Note: the PDK is modified. The flow below ran on IHP SG13G2 with a modified .lib file, in which the cells' delays, pin capacitances and power were randomly rescaled. The results are therefore not those of the original IHP SG13G2. The other PDK files (.lef, .gds, wire RC) are unchanged.

File: config.mk
export PLATFORM = ihp-sg13g2
export DESIGN_NAME = scs8hd_o31a_bist
export DESIGN_NICKNAME = d
export VERILOG_FILES = /design/src/rtl/scs8hd_o31a_bist.sv
export SDC_FILE = /design/constraint.sdc
export NUM_CORES = 1
export LEC_CHECK = 0
export ABC_AREA = 1
export BUFFER_PORTS_ARGS = -buffer_cell sg13g2_buf_2
export CORE_AREA = 18 18 90 93
export CTS_BUF_LIST = sg13g2_buf_8
export DETAILED_ROUTE_END_ITERATION = 12
export DIE_AREA = 0 0 108 111
export LIB_FILES = /design/modified/sg13g2_stdcell_typ_1p20V_25C.lib
export PLACE_DENSITY = 0.91
export SLEW_MARGIN = 30
export SYNTH_ARGS = -nofsm -noshare
export SYNTH_HDL_FRONTEND = slang
export SYNTH_SLANG_ARGS = --single-unit
export TNS_END_PERCENT = 20
File: constraint.sdc
create_clock -name CLK -period 1.1 [get_ports CLK]
set_clock_uncertainty 0.05 [all_clocks]
set_input_delay 0.055 -clock CLK [delete_from_list [all_inputs] [get_ports CLK]]
set_output_delay 0.055 -clock CLK [all_outputs]
set_load 0.005 [all_outputs]
File: src/rtl/scs8hd_o31a_bist.sv
// Built-in self-test driver/checker for a single O31A cell, X = B1 & (A1|A2|A3).
// Sweeps all 16 input codes LOOPS times, samples the cell output after a settle
// window, and records the mismatch count, the first failing code and a PASS flag.
module scs8hd_o31a_bist #(
    parameter int unsigned SETTLE_CYC = 2,
    parameter int unsigned LOOPS      = 1,
    parameter int unsigned ERR_W      = 8
) (
    input  logic             CLK,
    input  logic             RESETB,
    input  logic             START,
    input  logic             ABORT,
    input  logic             X_IN,
    output logic             A1,
    output logic             A2,
    output logic             A3,
    output logic             B1,
    output logic             BUSY,
    output logic             DONE,
    output logic             PASS,
    output logic [ERR_W-1:0] ERR_CNT,
    output logic [3:0]       FIRST_FAIL_CODE,
    output logic             FIRST_FAIL_VALID
);

    typedef enum logic [2:0] {
        StIdle,
        StDrive,
        StSettle,
        StSample,
        StNext,
        StFinish
    } state_e;

    // Settle counter is loaded with SETTLE_CYC-1 so SETTLE lasts exactly SETTLE_CYC cycles.
    localparam logic [3:0]       SettleLast = 4'(SETTLE_CYC - 1);
    localparam logic [7:0]       LastLoop   = 8'(LOOPS - 1);
    localparam logic [ERR_W-1:0] ErrMax     = '1;
    localparam logic [ERR_W-1:0] ErrOne     = ERR_W'(1);

    state_e           state_q;
    logic [3:0]       code_q;
    logic [7:0]       loop_q;
    logic [3:0]       settle_q;
    logic [3:0]       drive_q;
    logic             busy_q;
    logic             done_q;
    logic             pass_q;
    logic [ERR_W-1:0] err_q;
    logic [3:0]       ff_code_q;
    logic             ff_valid_q;
    logic             exp_x;

    // Expected cell response for the code currently being driven.
    always_comb begin
        exp_x = code_q[3] & (code_q[0] | code_q[1] | code_q[2]);
    end

    // Sequencer FSM; every output is a flop updated here.
    always_ff @(posedge CLK or negedge RESETB) begin
        if (!RESETB) begin
            state_q    <= StIdle;
            code_q     <= '0;
            loop_q     <= '0;
            settle_q   <= '0;
            drive_q    <= '0;
            busy_q     <= 1'b0;
            done_q     <= 1'b0;
            pass_q     <= 1'b0;
            err_q      <= '0;
            ff_code_q  <= '0;
            ff_valid_q <= 1'b0;
        end else begin
            done_q <= 1'b0;
            if (state_q != StIdle && ABORT) begin
                // Abort keeps partial error results but never reports completion.
                state_q <= StIdle;
                drive_q <= '0;
                busy_q  <= 1'b0;
            end else begin
                unique case (state_q)
                    StIdle: begin
                        if (START && !ABORT) begin
                            state_q    <= StDrive;
                            busy_q     <= 1'b1;
                            code_q     <= '0;
                            loop_q     <= '0;
                            err_q      <= '0;
                            ff_code_q  <= '0;
                            ff_valid_q <= 1'b0;
                            pass_q     <= 1'b0;
                        end
                    end
                    StDrive: begin
                        drive_q  <= code_q;
                        settle_q <= SettleLast;
                        state_q  <= StSettle;
                    end
                    StSettle: begin
                        if (settle_q == 4'd0) begin
                            state_q <= StSample;
                        end else begin
                            settle_q <= settle_q - 4'd1;
                        end
                    end
                    StSample: begin
                        if (X_IN != exp_x) begin
                            if (err_q != ErrMax) begin
                                err_q <= err_q + ErrOne;
                            end
                            if (!ff_valid_q) begin
                                ff_code_q  <= code_q;
                                ff_valid_q <= 1'b1;
                            end
                        end
                        state_q <= StNext;
                    end
                    StNext: begin
                        if (code_q != 4'd15) begin
                            code_q  <= code_q + 4'd1;
                            state_q <= StDrive;
                        end else if (loop_q < LastLoop) begin
                            loop_q  <= loop_q + 8'd1;
                            code_q  <= '0;
                            state_q <= StDrive;
                        end else begin
                            state_q <= StFinish;
                        end
                    end
                    StFinish: begin
                        done_q  <= 1'b1;
                        pass_q  <= (err_q == '0);
                        drive_q <= '0;
                        busy_q  <= 1'b0;
                        state_q <= StIdle;
                    end
                    default: begin
                        state_q <= StIdle;
                        drive_q <= '0;
                        busy_q  <= 1'b0;
                    end
                endcase
            end
        end
    end

    assign A1               = drive_q[0];
    assign A2               = drive_q[1];
    assign A3               = drive_q[2];
    assign B1               = drive_q[3];
    assign BUSY             = busy_q;
    assign DONE             = done_q;
    assign PASS             = pass_q;
    assign ERR_CNT          = err_q;
    assign FIRST_FAIL_CODE  = ff_code_q;
    assign FIRST_FAIL_VALID = ff_valid_q;

endmodule

File: ihp-sg13g2_excerpts/config.mk
# Some lines of ihp-sg13g2/config.mk
# A value set with ?= is a default, which the design's own settings replace.
export DONT_USE_CELLS += \
sg13g2_lgcp_1 \
sg13g2_sighold \
sg13g2_slgcp_1 \
sg13g2_dfrbp_2
export IO_PLACER_V ?= Metal2
export IO_PLACER_H ?= Metal3
export MIN_ROUTING_LAYER    ?= Metal2
export MAX_ROUTING_LAYER    ?= Metal5
File: ihp-sg13g2_excerpts/tech.lef
# Some lines of ihp-sg13g2/lef/sg13g2_tech.lef
LAYER Metal2
  TYPE ROUTING ;
  DIRECTION VERTICAL ;
  PITCH 0.48 ;
  WIDTH 0.20 ;
END Metal2
LAYER Metal3
  TYPE ROUTING ;
  DIRECTION HORIZONTAL ;
  PITCH 0.42 ;
  WIDTH 0.20 ;
END Metal3
LAYER Metal4
  TYPE ROUTING ;
  DIRECTION VERTICAL ;
  PITCH 0.48 ;
  WIDTH 0.20 ;
END Metal4
LAYER Metal5
  TYPE ROUTING ;
  DIRECTION HORIZONTAL ;
  PITCH 0.42 ;
  WIDTH 0.20 ;
END Metal5
# Some lines of ihp-sg13g2/lef/sg13g2_stdcell.lef
SITE CoreSite
  CLASS CORE ;
  SIZE 0.48 BY 3.78 ;
END CoreSite
File: ihp-sg13g2_excerpts/setRC.tcl
# Some lines of ihp-sg13g2/setRC.tcl
# Resistance in kohm and capacitance in pF, per um of wire. Final timing uses extracted values instead.
set_layer_rc -layer Metal2 -resistance 2.53519E-03 -capacitance 1.69121E-04
set_layer_rc -layer Metal3 -resistance 1.54329E-03 -capacitance 1.82832E-04
set_layer_rc -layer Metal4 -resistance 6.31424E-04 -capacitance 1.66454E-04
set_layer_rc -layer Metal5 -resistance 6.84051E-04 -capacitance 8.57431E-05
set_wire_rc -signal -resistance 2.07259E-03 -capacitance 1.73072E-04
set_wire_rc -clock -resistance 2.48603E-03 -capacitance 1.44812E-04
File: ihp-sg13g2_excerpts/modified/cells.lib
/* modified .lib: these are not the original PDK's values */
/* An excerpt, not the whole library; the values are the modified ones that the flow read. It holds,
   for a selection of cell families, the type with the most instances after synthesis (run 1). It
   also covers part of the worst setup path after synthesis (run 1). Some of that path's arcs have
   their delay table, with only the index points near the path's slews and loads. The other tables
   are samples, cut to their first index points. Other cells, attributes and tables are omitted. */
/* /design/modified/sg13g2_stdcell_typ_1p20V_25C.lib (modified) */
library (sg13g2_stdcell_typ_1p20V_25C) {
  delay_model : table_lookup;
  capacitive_load_unit (1,pf);
  leakage_power_unit : "1pW";
  time_unit : "1ns";
  voltage_unit : "1V";
  nom_voltage : 1.2;
  power_lut_template (POWER_7x7ds1) {
    variable_1 : input_transition_time;
    variable_2 : total_output_net_capacitance;
  }
  lu_table_template (TIMING_DELAY_7x7ds1) {
    variable_1 : input_net_transition;
    variable_2 : total_output_net_capacitance;
  }
  power_lut_template (passive_POWER_7x1ds1) {
    variable_1 : input_transition_time;
  }
  cell (sg13g2_a21oi_1) {
    area : 9.072;
    cell_leakage_power : 77.8444;
    pin (Y) {
      direction : "output";
      function : "!((A1*A2)+B1)";
    }
    pin (A1) {
      direction : "input";
      capacitance : 0.00325503;
    }
    pin (A2) {
      direction : "input";
      capacitance : 0.00329345;
    }
    pin (B1) {
      direction : "input";
      capacitance : 0.00310855;
    }
  }
  cell (sg13g2_a21oi_2) {
    area : 14.5152;
    pin (Y) {
      direction : "output";
      function : "!((A1*A2)+B1)";
      timing () {
        related_pin : "A1";
        timing_sense : negative_unate;
        timing_type : combinational;
        cell_rise (TIMING_DELAY_7x7ds1) {
          index_1 ("0.0186, 0.0966");
          index_2 ("0.001, 0.0468");
          values ( \
            "0.0217715, 0.0910452", \
            "0.0343219, 0.107555" \
          );
        }
      }
    }
    pin (A1) {
      direction : "input";
      capacitance : 0.00627808;
    }
    pin (A2) {
      direction : "input";
      capacitance : 0.0065667;
    }
    pin (B1) {
      direction : "input";
      capacitance : 0.00609132;
    }
  }
  cell (sg13g2_buf_8) {
    area : 23.5872;
    cell_leakage_power : 886.643;
    pin (X) {
      direction : "output";
      function : "A";
      timing () {
        related_pin : "A";
        timing_sense : positive_unate;
        timing_type : combinational;
        cell_rise (TIMING_DELAY_7x7ds1) {
          index_1 ("0.0186, 0.0966, 0.174");
          index_2 ("0.001, 0.1872");
          values ( \
            "0.0363158, 0.0836622", \
            "0.060891, 0.109002", \
            "0.0768794, 0.126266" \
          );
        }
      }
    }
    pin (A) {
      direction : "input";
      capacitance : 0.00882275;
    }
  }
  cell (sg13g2_dfrbpq_1) {
    area : 48.9888;
    cell_leakage_power : 724.933;
    pin (Q) {
      direction : "output";
      function : "IQ";
      timing () {
        related_pin : "CLK";
        timing_sense : non_unate;
        timing_type : rising_edge;
        cell_rise (TIMING_DELAY_7x7ds1) {
          index_1 ("0.0186, 0.0966");
          index_2 ("0.0234, 0.039");
          values ( \
            "0.117425, 0.140382", \
            "0.137642, 0.160661" \
          );
        }
      }
    }
    pin (CLK) {
      direction : "input";
      capacitance : 0.00210496;
      internal_power () {
        rise_power (passive_POWER_7x1ds1) {
          index_1 ("0.0186, 0.0966");
          values ( \
            "0.00983165, 0.00948784" \
          );
        }
      }
    }
    pin (D) {
      direction : "input";
      capacitance : 0.00107891;
    }
    pin (RESET_B) {
      direction : "input";
      capacitance : 0.00386586;
    }
    ff (IQ,IQN) {
      clear : "RESET_B'";
      clocked_on : "CLK";
      next_state : "D";
    }
  }
  cell (sg13g2_inv_1) {
    area : 5.4432;
    cell_leakage_power : 68.6735;
    pin (Y) {
      direction : "output";
      function : "!(A)";
    }
    pin (A) {
      direction : "input";
      capacitance : 0.00309685;
    }
  }
  cell (sg13g2_inv_2) {
    area : 7.2576;
    pin (Y) {
      direction : "output";
      function : "!(A)";
      timing () {
        related_pin : "A";
        timing_sense : negative_unate;
        timing_type : combinational;
        cell_fall (TIMING_DELAY_7x7ds1) {
          index_1 ("0.0186, 0.0966, 0.174");
          index_2 ("0.001, 0.0468");
          values ( \
            "0.0136692, 0.0566169", \
            "0.0270323, 0.0926267", \
            "0.0339401, 0.11944" \
          );
        }
      }
    }
    pin (A) {
      direction : "input";
      capacitance : 0.00612887;
    }
  }
  cell (sg13g2_mux2_1) {
    area : 18.144;
    cell_leakage_power : 174.901;
    pin (X) {
      direction : "output";
      function : "(!S*A0)+(S*A1)";
      timing () {
        related_pin : "A0";
        timing_sense : positive_unate;
        timing_type : combinational;
        cell_rise (TIMING_DELAY_7x7ds1) {
          index_1 ("0.0186, 0.0966");
          index_2 ("0.001, 0.0234");
          values ( \
            "0.0513233, 0.0972002", \
            "0.0743939, 0.120487" \
          );
        }
      }
    }
    pin (A0) {
      direction : "input";
      capacitance : 0.00294738;
    }
    pin (A1) {
      direction : "input";
      capacitance : 0.00305769;
    }
    pin (S) {
      direction : "input";
      capacitance : 0.00535333;
    }
  }
  cell (sg13g2_nand2_1) {
    area : 7.2576;
    cell_leakage_power : 70.6837;
    pin (Y) {
      direction : "output";
      function : "!(A*B)";
      internal_power () {
        related_pin : "B";
        rise_power (POWER_7x7ds1) {
          index_1 ("0.0186, 0.0966, 0.174");
          index_2 ("0.001, 0.0234, 0.039");
          values ( \
            "0.00118925, 0.0012792, 0.00126416", \
            "0.00109625, 0.00119621, 0.00119938", \
            "0.00116717, 0.00115861, 0.00118124" \
          );
        }
      }
    }
    pin (A) {
      direction : "input";
      capacitance : 0.00291479;
    }
    pin (B) {
      direction : "input";
      capacitance : 0.0030079;
    }
  }
  cell (sg13g2_nand2_2) {
    area : 10.8864;
    pin (Y) {
      direction : "output";
      function : "!(A*B)";
      timing () {
        related_pin : "A";
        timing_sense : negative_unate;
        timing_type : combinational;
        cell_fall (TIMING_DELAY_7x7ds1) {
          index_1 ("0.0186, 0.0966");
          index_2 ("0.001, 0.0468");
          values ( \
            "0.015545, 0.0719527", \
            "0.027252, 0.0951356" \
          );
        }
      }
    }
    pin (A) {
      direction : "input";
      capacitance : 0.00564754;
    }
    pin (B) {
      direction : "input";
      capacitance : 0.00577026;
    }
  }
  cell (sg13g2_nor2_1) {
    area : 7.2576;
    cell_leakage_power : 67.168;
    pin (Y) {
      direction : "output";
      function : "!(A+B)";
      timing () {
        related_pin : "A";
        timing_sense : negative_unate;
        timing_type : combinational;
        cell_rise (TIMING_DELAY_7x7ds1) {
          index_1 ("0.0186, 0.0966");
          index_2 ("0.001, 0.0234, 0.039");
          values ( \
            "0.0272661, 0.112396, 0.170752", \
            "0.0426469, 0.132626, 0.191179" \
          );
        }
      }
      internal_power () {
        related_pin : "B";
        rise_power (POWER_7x7ds1) {
          index_1 ("0.0186, 0.0966");
          index_2 ("0.001, 0.0234, 0.039");
          values ( \
            "0.00176056, 0.00208986, 0.00209184", \
            "0.00169482, 0.00189022, 0.00191822" \
          );
        }
      }
    }
    pin (A) {
      direction : "input";
      capacitance : 0.00270621;
    }
    pin (B) {
      direction : "input";
      capacitance : 0.00259796;
    }
  }
  cell (sg13g2_o21ai_1) {
    area : 9.072;
    cell_leakage_power : 108.91;
    pin (Y) {
      direction : "output";
      function : "!((A1+A2)*B1)";
      timing () {
        related_pin : "A1";
        timing_sense : negative_unate;
        timing_type : combinational;
        cell_rise (TIMING_DELAY_7x7ds1) {
          index_1 ("0.0186, 0.0966, 0.174");
          index_2 ("0.001, 0.0234");
          values ( \
            "0.0327523, 0.109577", \
            "0.0467207, 0.125456", \
            "0.0558032, 0.139045" \
          );
        }
      }
    }
    pin (A1) {
      direction : "input";
      capacitance : 0.00323669;
    }
    pin (A2) {
      direction : "input";
      capacitance : 0.00320698;
    }
    pin (B1) {
      direction : "input";
      capacitance : 0.00308124;
    }
  }
}
(results with the modified .lib)
# After elaboration in Yosys (flattened, before gate mapping)

Index checks and enable logic that the tools add are counted.

Word-level logic and storage cells: 84
Output and inout bits: 20
Input port bits: 5
Register bits: 31

Multiplexer cells: 28
Equal/unequal tests: 18
Bitwise operators: 4
$add $sub $neg: 3
Reductions and logical operators: 21

Operators with widths:

| cell                                                | number |
|---|---|
| one-hot mux 4 bit (2 select lines)                  | 4 |
| two-way mux 4 bit                                   | 6 |
| two-way mux 8 bit                                   | 3 |
| one-hot mux 8 bit (2 select lines)                  | 1 |
| one-hot mux 3 bit (5 select lines)                  | 1 |
| two-way mux 3 bit                                   | 4 |
| != test 2 bit, second input constant                | 6 |
| AND reduction 5 bit                                 | 2 |
| adder 8 x 1 -> 8 bit, second input constant         | 1 |
| zero test 8 bit                                     | 1 |
| != test 8 bit, second input constant                | 1 |
| AND reduction 4 bit                                 | 2 |
| nonzero test 2 bit                                  | 4 |
| OR reduction 4 bit                                  | 2 |
| equality test 3 x 2 -> 1 bit, second input constant | 2 |
| equality test 3 bit, second input constant          | 2 |
| two-way mux 1 bit                                   | 6 |
| != test 3 bit, second input constant                | 2 |
| one-hot mux 1 bit (2 select lines)                  | 3 |
| AND reduction 3 bit                                 | 2 |
| adder 4 x 1 -> 4 bit, second input constant         | 1 |
| zero test 4 bit                                     | 1 |
| != test 2 x 1 -> 1 bit, second input constant       | 2 |
| != test 4 bit, second input constant                | 1 |
| 11 further kinds                                    | 14 |

# Longest topological paths before layout

Gate-level depths: netlist (run 1).

Word-level depth: 6
Depth in mapped cells: 9
Gate-level depth less buffers: 9

# Least setup slack after synthesis (run 1)

OpenSTA, ideal clock, no wires.

Path type: register -> register
Start: reg state_q[2]
End: reg err_q[0], in the netlist ERR_CNT[0]
Setup time: 60 ps
Stages on the path, launching flop included: 10
Clock period less this slack: 561 ps
Path slack: 539 ps
Data arrival time: 451 ps
Path buffers: 1
Data required time: 990 ps
Path through: dfrbpq_1 -> inv_4 -> nand2_2 -> inv_2 -> a21oi_2 -> nand2_2 -> a21oi_2 -> buf_8 -> nand3_1 -> nand2_1

Longest elaborated chain between the ends: 4
Elaborated cells between the ends (all ways): 11
Classes of those cells: eq/ne: 4; mux: 1; bitwise: 1; reduce/logical: 5

Ends and longest elaborated chain:

| item                                                                        | line | source |
|---|---|---|
| start, declared                                                             | 41   | `state_e state_q;` |
| start signal, assigned                                                      | 62   | `state_q <= StIdle;` |
| start signal, assigned                                                      | 77   | `state_q <= StIdle;` |
| start signal, assigned                                                      | 84   | `state_q <= StDrive;` |
| parallel branches: the longest is 4 deep, another holds AND reduction 5 bit | n/a  |  |
| end signal, assigned                                                        | 109  | `err_q <= err_q + ErrOne;` |
| end, declared                                                               | 49   | `logic [ERR_W-1:0] err_q;` |

Several ways; the timed one is not identified.
A chain may end at the register's enable or synchronous reset.

# Final worst setup path (run 1)

Start: reg state_q[2]
End: reg err_q[1], in the netlist ERR_CNT[1]

The elaborated chain is that of the path after synthesis.

# Cells and area after synthesis (run 1), for the excerpt's cell types

Instances and area:

| library cell                  | number | area (µm²) |
|---|---|---|
| nand2_1                       | 46     | 333.8 |
| dfrbpq_1                      | 31     | 1,518.7 |
| nor2_1                        | 22     | 159.7 |
| inv_1                         | 20     | 108.9 |
| a21oi_1                       | 14     | 127.0 |
| o21ai_1                       | 14     | 127.0 |
| nand2_2                       | 5      | 54.4 |
| a21oi_2                       | 3      | 43.5 |
| inv_2                         | 3      | 21.8 |
| buf_8                         | 1      | 23.6 |
| mux2_1                        | 1      | 18.1 |
| types not in the excerpt (14) | 45     | 460.8 |
| total                         | 205    | 2,997.4 |

# Cell delays on the worst setup path before layout (run 1)

OpenSTA, ideal clock, no wires.

Path type: register -> register
Clock arrival at the launching flip-flop: 0.0000 ns

Arcs:

| library cell | arc      | edges        | input slew (ns) | fanout | load (pF) | cell delay (ns) |
|---|---|---|---|---|---|---|
| dfrbpq_1     | CLK -> Q | rise -> rise | 0.0000          | 6      | 0.0322    | 0.1255 |
| inv_4        | A -> Y   | rise -> fall | 0.0733          | 3      | 0.0111    | 0.0282 |
| nand2_2      | B -> Y   | fall -> rise | 0.0189          | 6      | 0.0242    | 0.0325 |
| inv_2        | A -> Y   | rise -> fall | 0.0346          | 3      | 0.0122    | 0.0281 |
| a21oi_2      | A1 -> Y  | fall -> rise | 0.0216          | 4      | 0.0148    | 0.0431 |
| nand2_2      | A -> Y   | rise -> fall | 0.0440          | 1      | 0.0059    | 0.0258 |
| a21oi_2      | B1 -> Y  | fall -> rise | 0.0196          | 5      | 0.0266    | 0.0597 |
| buf_8        | A -> X   | rise -> rise | 0.0689          | 10     | 0.0316    | 0.0600 |
| nand3_1      | A -> Y   | rise -> fall | 0.0204          | 1      | 0.0029    | 0.0314 |
| nand2_1      | B -> Y   | fall -> rise | 0.0286          | 1      | 0.0011    | 0.0168 |

Data arrival time: 0.4511 ns
Data required time: 0.9902 ns
Path slack: 0.5391 ns

(results with the modified .lib)
==> summary.md, run 1 <==
| Metric | Value |
|---|---|
| Worst hold path type | input pin to flop |
| Pins over their fanout limit | 0 |
| Worst path slowest cell | nand4_1 |
| Design Area, Final | 3436 um^2 |
| Fmax | ~1.2 GHz |
| Hold buffer count at cts | 0 |
| DRC | 0 |
| H-tree depth | 3 |
| Most frequent CP cell | nand2_1 |
| Worst-Skew Late Latency | ~0.1 ns |
| Top cells by count, synth | nand2_1, dfrbpq_1, nor2_1, inv_1, nand3_1 |
| Root buf cell | buf_8 |
| Worst VDD drop | approximately 0.019 V |
| Maximum number of pins on one net before global-route repair | 9 |
| Vias in the first global route | around 1400 |
| Sequential fraction of the synthesis area | between 50% and 60% |
| Core Util, Final | approximately two thirds |
| Tap cells | 0 |
| Slew Limit Fails | 0 |
| DRT Pass-1 Iters | 4 |
| CP peak stage delay | between 0.15 and 0.2 ns |
| # clock sinks | 31 |
| Reg clk slew, reported paths | ~0.010 ns |
| Die Y | ~110 um |
| Via count | ~1400 |
| Count of input and output buffers | 24 |
| Core box area | about 5100 um^2 |
| Initial antenna violation count | 0 |
| Syn avg cell area | between 10 and 15 um^2 |
| Critical path class | flop to flop |
| Drt total wl | 5.077 mm |
| DR iter-0 viols | between 100 and 150 |
| CTS resizes | 0 |
| Status | finished clean |
| Ant diodes | 0 |
| RSZ-0062 raised after global routing | no |
| Share of layout cells above drive strength 1 | a little over a fifth |
| Final RePlAce weighted congestion | approximately 0.47 |
| First-pass GRT wire length | 8.524 mm |
| Final setup violating endpoints | 0 |
| Crit path cell chain | inv_4 > nand3_1 > buf_1 > nor2_1 > nand4_1 > nand2_2 > nand2_1 > nand2_1 |
| CTS tree | built |
| Netlist cell types | 25 |
| Crit path DAT | between 0.8 and 0.9 ns |
| # rows | 19 |
| Minimum clock period | roughly 0.86 ns |
| CTS Buffer Depth | 2 |
| Final period util | 77.76% |
| Num CTS Buffers | 9 |
| Post-synth top area cell | dfrbpq_1 |
| Synth top area share | about half |
| Synth Warn # | 1 |
| Wire length per cell | between 20 and 25 um |
| Final hold slack | between 0.01 and 0.015 ns |
| WP data required | 1.09 ns |
| Total GRT Usage | 6.394% |
| Die extent in x | 108 um |
| Tightest Pin Transition | between 0.2 and 0.25 ns |
| #FFs+latches synth | 31 |
| Total global routing overflow | 0 |
| Leak | 110.5 nW |
| Worst rel slew slack | 91.83% |
| Most frequent cell after synthesis | nand2_1 |
| Initial Util | around three fifths |
| Layout Nets | roughly 250 |
| Syn Nets | 210 |
| Worst Path Max Fanout | 7 |
| Cells after Synth | approximately 210 |
| Layout area overhead | 14.65% |
| Setup bufs post-CTS | 0 |
| Sum Neg Setup Slack | 0 ns |
| Post-Syn Area | around 3000 um^2 |
| Vias/cell | roughly 5.9 |
| Dpl cell area | between 3000 and 4000 um^2 |
| Post-DRT Antenna Nets | 0 |
| Final Hold Fails | 0 |
| CP Launch Type | flop |
| Total of max-cap violations | 0 |
| Primary FF master, synth | dfrbpq_1 |
| Setup crit end kind | flop |
| DPL Wire Length | slightly below 4 mm |
| # IOs | 25 |
| Power density cells | between 900 and 1000 nW/um^2 |
| Power Total | between 3 and 4 mW |
| Synth top area cells | dfrbpq_1, nand2_1, nand3_1 |
| DIE AREA | approximately 12000 um^2 |
## logic make-up after synthesis
logic type,Yosys count,synth area share [%]
AOI/OAI and AO/OA,32,10.29
and+or+nand+nor,114,32.14
DFF,31,50.67
muxes,1,0.6053
buffers and inverters,27,6.295
## cells in the final DEF (no fill, tap or decap)
| cell type | count |
|---|---|
| buf_8 | 9 |
| nand2_2 | 5 |
| nor2b_1 | 4 |
| nor2_2 | 3 |
| a21oi_2 | 3 |
| nor2b_2 | 1 |
| o21ai_1 | 14 |
| buf_1 | 7 |
| inv_2 | 3 |
| dfrbpq_1 | 31 |
| a22oi_1 | 1 |
| nor3_1 | 2 |
| buf_2 | 24 |
| a21oi_1 | 14 |
| inv_4 | 1 |
| nand2b_1 | 5 |
| nor4_1 | 1 |
| nor3_2 | 3 |
| nand2_1 | 46 |
| nand4_1 | 2 |
| inv_1 | 21 |
| mux2_1 | 1 |
| nand3b_1 | 2 |
| nor2_1 | 22 |
| nand3_1 | 18 |
## where the power goes
group | internal [mW] | switching, mW
combinational | 0.231 | 0.502
sequential | 1.62 | 0.119
clock | 0.518 | 0.276
## critical path, delay by kind of cell (launching register included)
family                 cells  cell delay [ns]
buffers and inverters      2             0.14
and+or+nand+nor            6             0.48
DFF                        1             0.13
## per-stage QoR
stage	worst slack [ns]	instances
after floorplan	0.5391	205
after global placement	0.3195	233
after detailed placement	0.2709	233
after CTS	0.2514	243
after global routing	0.1641	243
final	0.2446	243
## final timing paths
path | depth (start not counted) | startpoint | end | slack, ns
max | 8 | state_q[2] | ERR_CNT[1] | 0.24
min | 2 | ABORT | DONE | 0.01
max reg2reg | 8 | state_q[2] | ERR_CNT[1] | 0.24
min reg2reg | 2 | settle_q[3] | settle_q[3] | 0.09
max in group asynchronous | 3 | RESETB | code_q[0] | 0.70
min in group asynchronous | 1 | RESETB | ERR_CNT[6] | 0.03
## metal layers
layer	vias up	track usage, %	wire length [um]
Metal1	766	-	-
Metal2	639	16.88	2725
Metal3	35	9.731	2196
Metal4	0	0.04088	155
Metal5	-	0	0
## registers in the layout, summed over array words and instances (netlist names)
signal            cells
drive_q               4
settle_q              4
DONE                  1
PASS                  1
BUSY                  1
code_q                4
state_q               3
FIRST_FAIL_CODE       4
ERR_CNT               8
FIRST_FAIL_VALID      1
## cell type report
type / count / area [um^2]
clock buffers: 9 / 212.3
inverters: 24 / 141.5
clock inverters: 1 / 5.443
multi-input cells: 147 / 1290
fillers: 272 / 1700
repair buffers: 31 / 268.5
flip-flops and latches: 31 / 1519
Power figures use the tool's default switching activity.
==> run 2: changes to the inputs <==
--- a/config.mk
+++ b/config.mk
@@ -7,12 +7,12 @@
 export LEC_CHECK = 0
 export ABC_AREA = 1
 export BUFFER_PORTS_ARGS = -buffer_cell sg13g2_buf_2
-export CORE_AREA = 18 18 90 93
+export CORE_AREA = 18 18 91 94
 export CTS_BUF_LIST = sg13g2_buf_8
 export DETAILED_ROUTE_END_ITERATION = 12
-export DIE_AREA = 0 0 108 111
+export DIE_AREA = 0 0 109 112
 export LIB_FILES = /design/modified/sg13g2_stdcell_typ_1p20V_25C.lib
-export PLACE_DENSITY = 0.91
+export PLACE_DENSITY = 0.89
 export SLEW_MARGIN = 30
 export SYNTH_ARGS = -nofsm -noshare
 export SYNTH_HDL_FRONTEND = slang
==> constraint.sdc (replaced) <==
create_clock -name CLK -period 0.8 [get_ports CLK]
set_clock_uncertainty 0.05 [all_clocks]
set_input_delay 0.04 -clock CLK [delete_from_list [all_inputs] [get_ports CLK]]
set_output_delay 0.04 -clock CLK [all_outputs]
set_load 0.005 [all_outputs]
(results with the modified .lib)
==> run 2 against run 1 <==
Global-route usage down 0.23 points. Register-to-register slack worse by 0.13 ns. Worst setup slack lost 0.13 ns. Clock power up 38%. Non-clock buffer count rose by 2. Fmax grew 26%. Total power is 38% higher. Cell count rose by 0.82%. Combinational power increased by 39%. Largest cell class unchanged.
==> summary.md, run 2 (same netlist as run 1, synthesis figures left out) <==
| Metric | Value |
|---|---|
| Fmax | between 1 and 1.5 GHz |
| Reg clk slew, reported paths | roughly 0.01 ns |
| Setup bufs post-CTS | 0 |
| Die Y | 112 um |
| Worst path slowest cell | dfrbpq_1 |
| First-pass GRT wire length | 8.193 mm |
| DRT Pass-1 Iters | 4 |
| # rows | 19 |
| Tap cells | 0 |
| Metal3 WL | about 2.2 mm |
| Crit path cell chain | inv_4 > nand3_1 > buf_1 > a21oi_2 > a21oi_2 > buf_8 > nand2_2 > nand2_1 > nand2_1 |
| Leak | 115.3 nW |
| Worst rel slew slack | 95.16% |
| Share of layout cells above drive strength 1 | a little over a fifth |
| Die extent in x | approximately 110 um |
| Finished Layout Cells | around 250 |
| Worst Path Max Fanout | 8 |
| Final setup violating endpoints | 0 |
| Status | finished clean |
| Layout area overhead | 15.98% |
| Via count | approximately 1400 |
| DIE AREA | approximately 12000 um^2 |
| Total global routing overflow | 0 |
| Worst reg-to-reg setup slack | ~0.12 ns |
| Most common cell after layout, fill and taps aside | nand2_1 |
| # IOs | 25 |
| Worst hold path type | input pin to asynchronous set/reset pin |
| H-tree depth | 3 |
| Worst r2r dst | ERR_CNT[1] |
| Initial antenna violation count | 0 |
| WL Metal4 | approximately 85 um |
| Maximum number of pins on one net before global-route repair | 9 |
| Total GRT Usage | approximately 6.2% |
| Total of max-cap violations | 0 |
| Wire length per cell | 20.02 um |
| Crit. Startpoint | state_q[2] |
| Layout Nets | between 200 and 300 |
| Critical path class | flop to flop |
| Slew Limit Fails | 0 |
| Post-DRT Antenna Nets | 0 |
| Count of input and output buffers | 24 |
| Crit path DAT | roughly 0.67 ns |
| CTS Buffer Depth | 2 |
| Max reg flops | 8 |
| R2R depth | 9 |
| Drt total wl | between 4 and 5 mm |
| Minimum clock period | around 0.68 ns |
| Final RePlAce weighted congestion | around 0.48 |
| Ant diodes | 0 |
| Vias in the first global route | between 1000 and 1500 |
| CP Launch Type | flop |
| Setup crit end kind | flop |
| Worst-Skew Late Latency | around 0.1 ns |
| DRC | 0 |
| # clock sinks | 31 |
| Initial Util | a little under three fifths |
| FILL cells | 264 |
| WP data required | 0.79 ns |
| CP peak stage delay | approximately 0.13 ns |
| Power density cells | between 1000 and 1500 nW/um^2 |
| Largest delay share family, worst path | buffers and inverters |
| Worst r2r src | state_q[2] |
| Sum Neg Setup Slack | 0 ns |
| WP buf/inv | 3 |
| Pins over their fanout limit | 0 |
| Final Hold Fails | 0 |
| Most frequent cells in the layout | nand2_1, dfrbpq_1, buf_2, nor2_1, inv_1 |
| Final period util | approximately 85% |
| Root buf cell | buf_8 |
| CTS tree | built |
| Worst VDD drop | roughly 0.012 V |
| Core box area | about 5200 um^2 |
| DP Cell Count | roughly 230 |
| Vias/cell | between 5 and 6 |
| Tightest Pin Transition | between 0.1 and 0.15 ns |
| Num CTS Buffers | 9 |
| DR iter-0 viols | 71 |
| DPL Wire Length | slightly below 4 mm |
| Metal2 Wirelength | between 2 and 3 mm |
| RSZ-0062 raised after global routing | no |
-- run 2: changes by cell type in the layout (fill, tap and decap cells not counted), sizes merged --
cell         change
dlygate4sd3      +1
buf              +1
-- run 2: final cells by class --
cell class / count / area, um^2 / area share, %
clock buffer: 9 / 212.3 / 6.106
clock inverter: 1 / 5.443 / 0.1566
inverter: 24 / 141.5 / 4.071
multi-input combinational: 147 / 1290 / 37.11
sequential: 31 / 1519 / 43.68
timing repair buffer: 33 / 308.4 / 8.873
-- run 2: report_power, final --
group / switching, mW / internal, mW
sequential: 0.161 / 2.22
clock: 0.384 / 0.713
combinational: 0.677 / 0.348
total: 1.22 / 3.29
-- run 2: per-layer routing --
| layer | GRT usage [%] | part of all wire [%] | up-vias |
|---|---|---|---|
| Metal5 | 0 | 0 | - |
| Metal4 | 0 | 1.7 | 0 |
| Metal3 | 9.275 | 44 | 17 |
| Metal2 | 16.45 | 54 | 613 |
| Metal1 | - | - | 768 |
-- run 2: worst max-delay path by stage --
stage,endpoint,slack (ns),cells past startpoint
global route,ERR_CNT[1],0.06,9
finish,ERR_CNT[1],0.12,9
global placement,ERR_CNT[5],0.15,9
detailed placement,ERR_CNT[1],0.12,9
floorplan,ERR_CNT[0],0.24,9
CTS,ERR_CNT[1],0.12,9
-- run 2: metrics by stage --
| stage | area (um^2) | hold slack, ns | util (%) | setup WS (ns) | total power, mW |
|---|---|---|---|---|---|
| after detailed placement | 3242 | 0.08824 | 62.29 | 0.1210 | 3.414 |
| final | 3476 | 0.01952 | 66.78 | 0.1189 | 4.506 |
| after CTS | 3476 | 0.01691 | 66.78 | 0.1205 | 4.534 |
| after global routing | 3476 | 0.01736 | 66.78 | 0.06144 | 4.784 |
| after global placement | 3242 | 0.08705 | 62.29 | 0.1472 | 3.385 |
| after floorplan | 2997 | 0.02493 | - | 0.2391 | 3.095 |
-- run 2: what timing repair did --
action / 4_1_cts / 5_1_grt
endpoints found under the hold margin: 1 / 0
hold buffers: 1 / 0
gates resized for setup: 0 / 0
==> run 3: changes to the inputs <==
--- a/config.mk
+++ b/config.mk
@@ -7,12 +7,13 @@
 export LEC_CHECK = 0
 export ABC_AREA = 1
 export BUFFER_PORTS_ARGS = -buffer_cell sg13g2_buf_2
-export CORE_AREA = 18 18 91 94
+export CORE_AREA = 18 18 90 93
 export CTS_BUF_LIST = sg13g2_buf_8
 export DETAILED_ROUTE_END_ITERATION = 12
-export DIE_AREA = 0 0 109 112
+export DIE_AREA = 0 0 108 111
 export LIB_FILES = /design/modified/sg13g2_stdcell_typ_1p20V_25C.lib
-export PLACE_DENSITY = 0.89
+export PLACE_DENSITY = 0.91
+export SKIP_CTS_REPAIR_TIMING = 1
 export SLEW_MARGIN = 30
 export SYNTH_ARGS = -nofsm -noshare
 export SYNTH_HDL_FRONTEND = slang
==> constraint.sdc (replaced) <==
create_clock -name CLK -period 0.81 [get_ports CLK]
set_clock_uncertainty 0.05 [all_clocks]
set_input_delay 0.0405 -clock CLK [delete_from_list [all_inputs] [get_ports CLK]]
set_output_delay 0.0405 -clock CLK [all_outputs]
set_load 0.005 [all_outputs]
(results with the modified .lib)
==> run 3 against run 2 <==
Sequential share of layout area up 0.18 points. Global-route usage up 0.44 points. Largest power group unchanged. Critical endpoint is now ERR_CNT[5]. Cell count unchanged. Fmax down 3.3%. Highest routed layer unchanged. Flip-flop and latch count unchanged.
==> summary.md, run 3 (same netlist as run 1, synthesis figures left out) <==
| Metric | Value |
|---|---|
| Fmax | roughly 1.4 GHz |
| Top sig layer | Metal4 |
| Worst r2r dst | ERR_CNT[5] |
| Worst r2r src | state_q[2] |
| Most common cell after layout, fill and taps aside | nand2_1 |
| Die Y | 111 um |
| Tightest Pin Transition | between 0.1 and 0.15 ns |
| # rows | 19 |
| Final hold slack | 0.009452 ns |
| Pins over their fanout limit | 0 |
| Vias in the first global route | 1446 |
| DRT Pass-1 Iters | 4 |
| Finished Layout Cells | about 250 |
| Metal3 WL | between 2 and 2.5 mm |
| CTS Buffer Depth | 2 |
| Power Total | between 4 and 5 mW |
| Core box area | just over 5000 um^2 |
| Worst hold path type | input pin to asynchronous set/reset pin |
| Final setup violating endpoints | 0 |
| Layout area overhead | 15.50% |
| Initial antenna violation count | 0 |
| Worst rel slew slack | approximately 95% |
| Share of layout cells above drive strength 1 | between 20% and 30% |
| Worst-Skew Late Latency | 0.10 ns |
| Maximum number of pins on one net before global-route repair | 9 |
| Count of input and output buffers | 24 |
| Wire length per cell | about 21 um |
| Reg clk slew, reported paths | 0.01 ns |
| # IOs | 25 |
| Minimum clock period | roughly 0.70 ns |
| Die extent in x | 108 um |
| DP Cell Count | between 200 and 250 |
| R2R depth | 8 |
| Switching pwr | 1.230 mW |
| Total global routing overflow | 0 |
| # clock sinks | 31 |
| DRC | 0 |
| Slew Limit Fails | 0 |
| Root buf cell | buf_8 |
| WP data required | around 0.81 ns |
| Worst reg-to-reg setup slack | 0.11 ns |
| Worst setup margin | 0.1058 ns |
| Initial Util | about three fifths |
| DIE AREA | 11990 um^2 |
| Core Util, Final | between 60% and 70% |
| Num CTS Buffers | 9 |
| Worst Path Max Fanout | 8 |
| H-tree depth | 3 |
| CTS tree | built |
| Max reg flops | 8 |
| Crit path DAT | roughly 0.70 ns |
| Clock power frac | roughly a quarter |
| Final RePlAce weighted congestion | 0.4696 |
| Via count | 1454 |
| Crit. Startpoint | state_q[2] |
| DR iter-0 viols | 75 |
| CP Launch Type | flop |
| First-pass GRT wire length | between 8 and 9 mm |
| Leak | around 110 nW |
| Layout Nets | 251 |
| Vias/cell | 5.935 |
| Seq pwr share | between 50% and 60% |
| Critical path class | flop to flop |
| Design Area, Final | ~3500 um^2 |
| Total of max-cap violations | 0 |
| Status | finished clean |
| Ant diodes | 0 |
| Total GRT Usage | 6.608% |
| Metal2 Wirelength | 2.852 mm |
| Post-DRT Antenna Nets | 0 |
| Worst VDD drop | between 0.01 and 0.015 V |
| Setup crit end kind | flop |
| RSZ-0062 raised after global routing | no |
| Power density cells | 1286 nW/um^2 |
| Worst Setup EP | ERR_CNT[5] |
| DPL Wire Length | about 4.0 mm |
| Int Power | around 3.2 mW |
| Final period util | just under 90% |
| Tap cells | 0 |
| Most frequent cells in the layout | nand2_1, dfrbpq_1, buf_2, nor2_1, inv_1 |
| Final Hold Fails | 0 |
| WL Metal4 | 192 um |
| Dpl cell area | between 3000 and 4000 um^2 |
| Drt total wl | approximately 5.3 mm |
| Setup WS pre-CTS | 0.1240 ns |
| Sum Neg Setup Slack | 0 ns |
| Combinational Power Share | between 20% and 30% |
| Switching share of power | 27.63% |
run 3: routing by layer:
metal | vias to the layer above | GRT usage [%]
Metal5 | - | 0
Metal4 | 0 | 0
Metal3 | 43 | 9.790
Metal2 | 639 | 17.87
Metal1 | 772 | -
run 3: cell type report:
| cell class | instances | area [um^2] |
|---|---|---|
| repair buffers | 33 | 293.9 |
| multi-input cells | 147 | 1290 |
| clock inverters | 1 | 5.443 |
| fillers | 269 | 1675 |
| clock buffers | 9 | 212.3 |
| flip-flops and latches | 31 | 1519 |
| inverters | 24 | 141.5 |
run 3: worst min-delay path by stage:
stage / end / slack [ns] / cells past startpoint
2_1_floorplan: DONE / 0.03 / 1
3_3_place_gp: settle_q[3] / 0.09 / 2
3_5_place_dp: DONE / 0.09 / 2
4_1_cts: DONE / -0.01 / 2
5_1_grt: PASS / 0.006 / 1
6_report: PASS / 0.009 / 1
run 3: critical path, stage by stage (launching register included):
cell and delay, ns:
dfrbpq_1 0.13, inv_4 0.03, nand3_1 0.11, buf_1 0.11, inv_2 0.06, nand2_1 0.03, nor2_1 0.04, nand3_1 0.06
nand2_1 0.02
run 3: power by group through the flow:
stage | Sequential, mW | Combinational, mW | Clock, mW
after detailed placement | 2.37 | 0.987 | 0
after global routing | 2.39 | 1.15 | 1.17
final | 2.36 | 1.00 | 1.09
after floorplan | 2.33 | 0.726 | 0
after CTS | 2.36 | 1.00 | 1.11
after global placement | 2.36 | 0.951 | 0
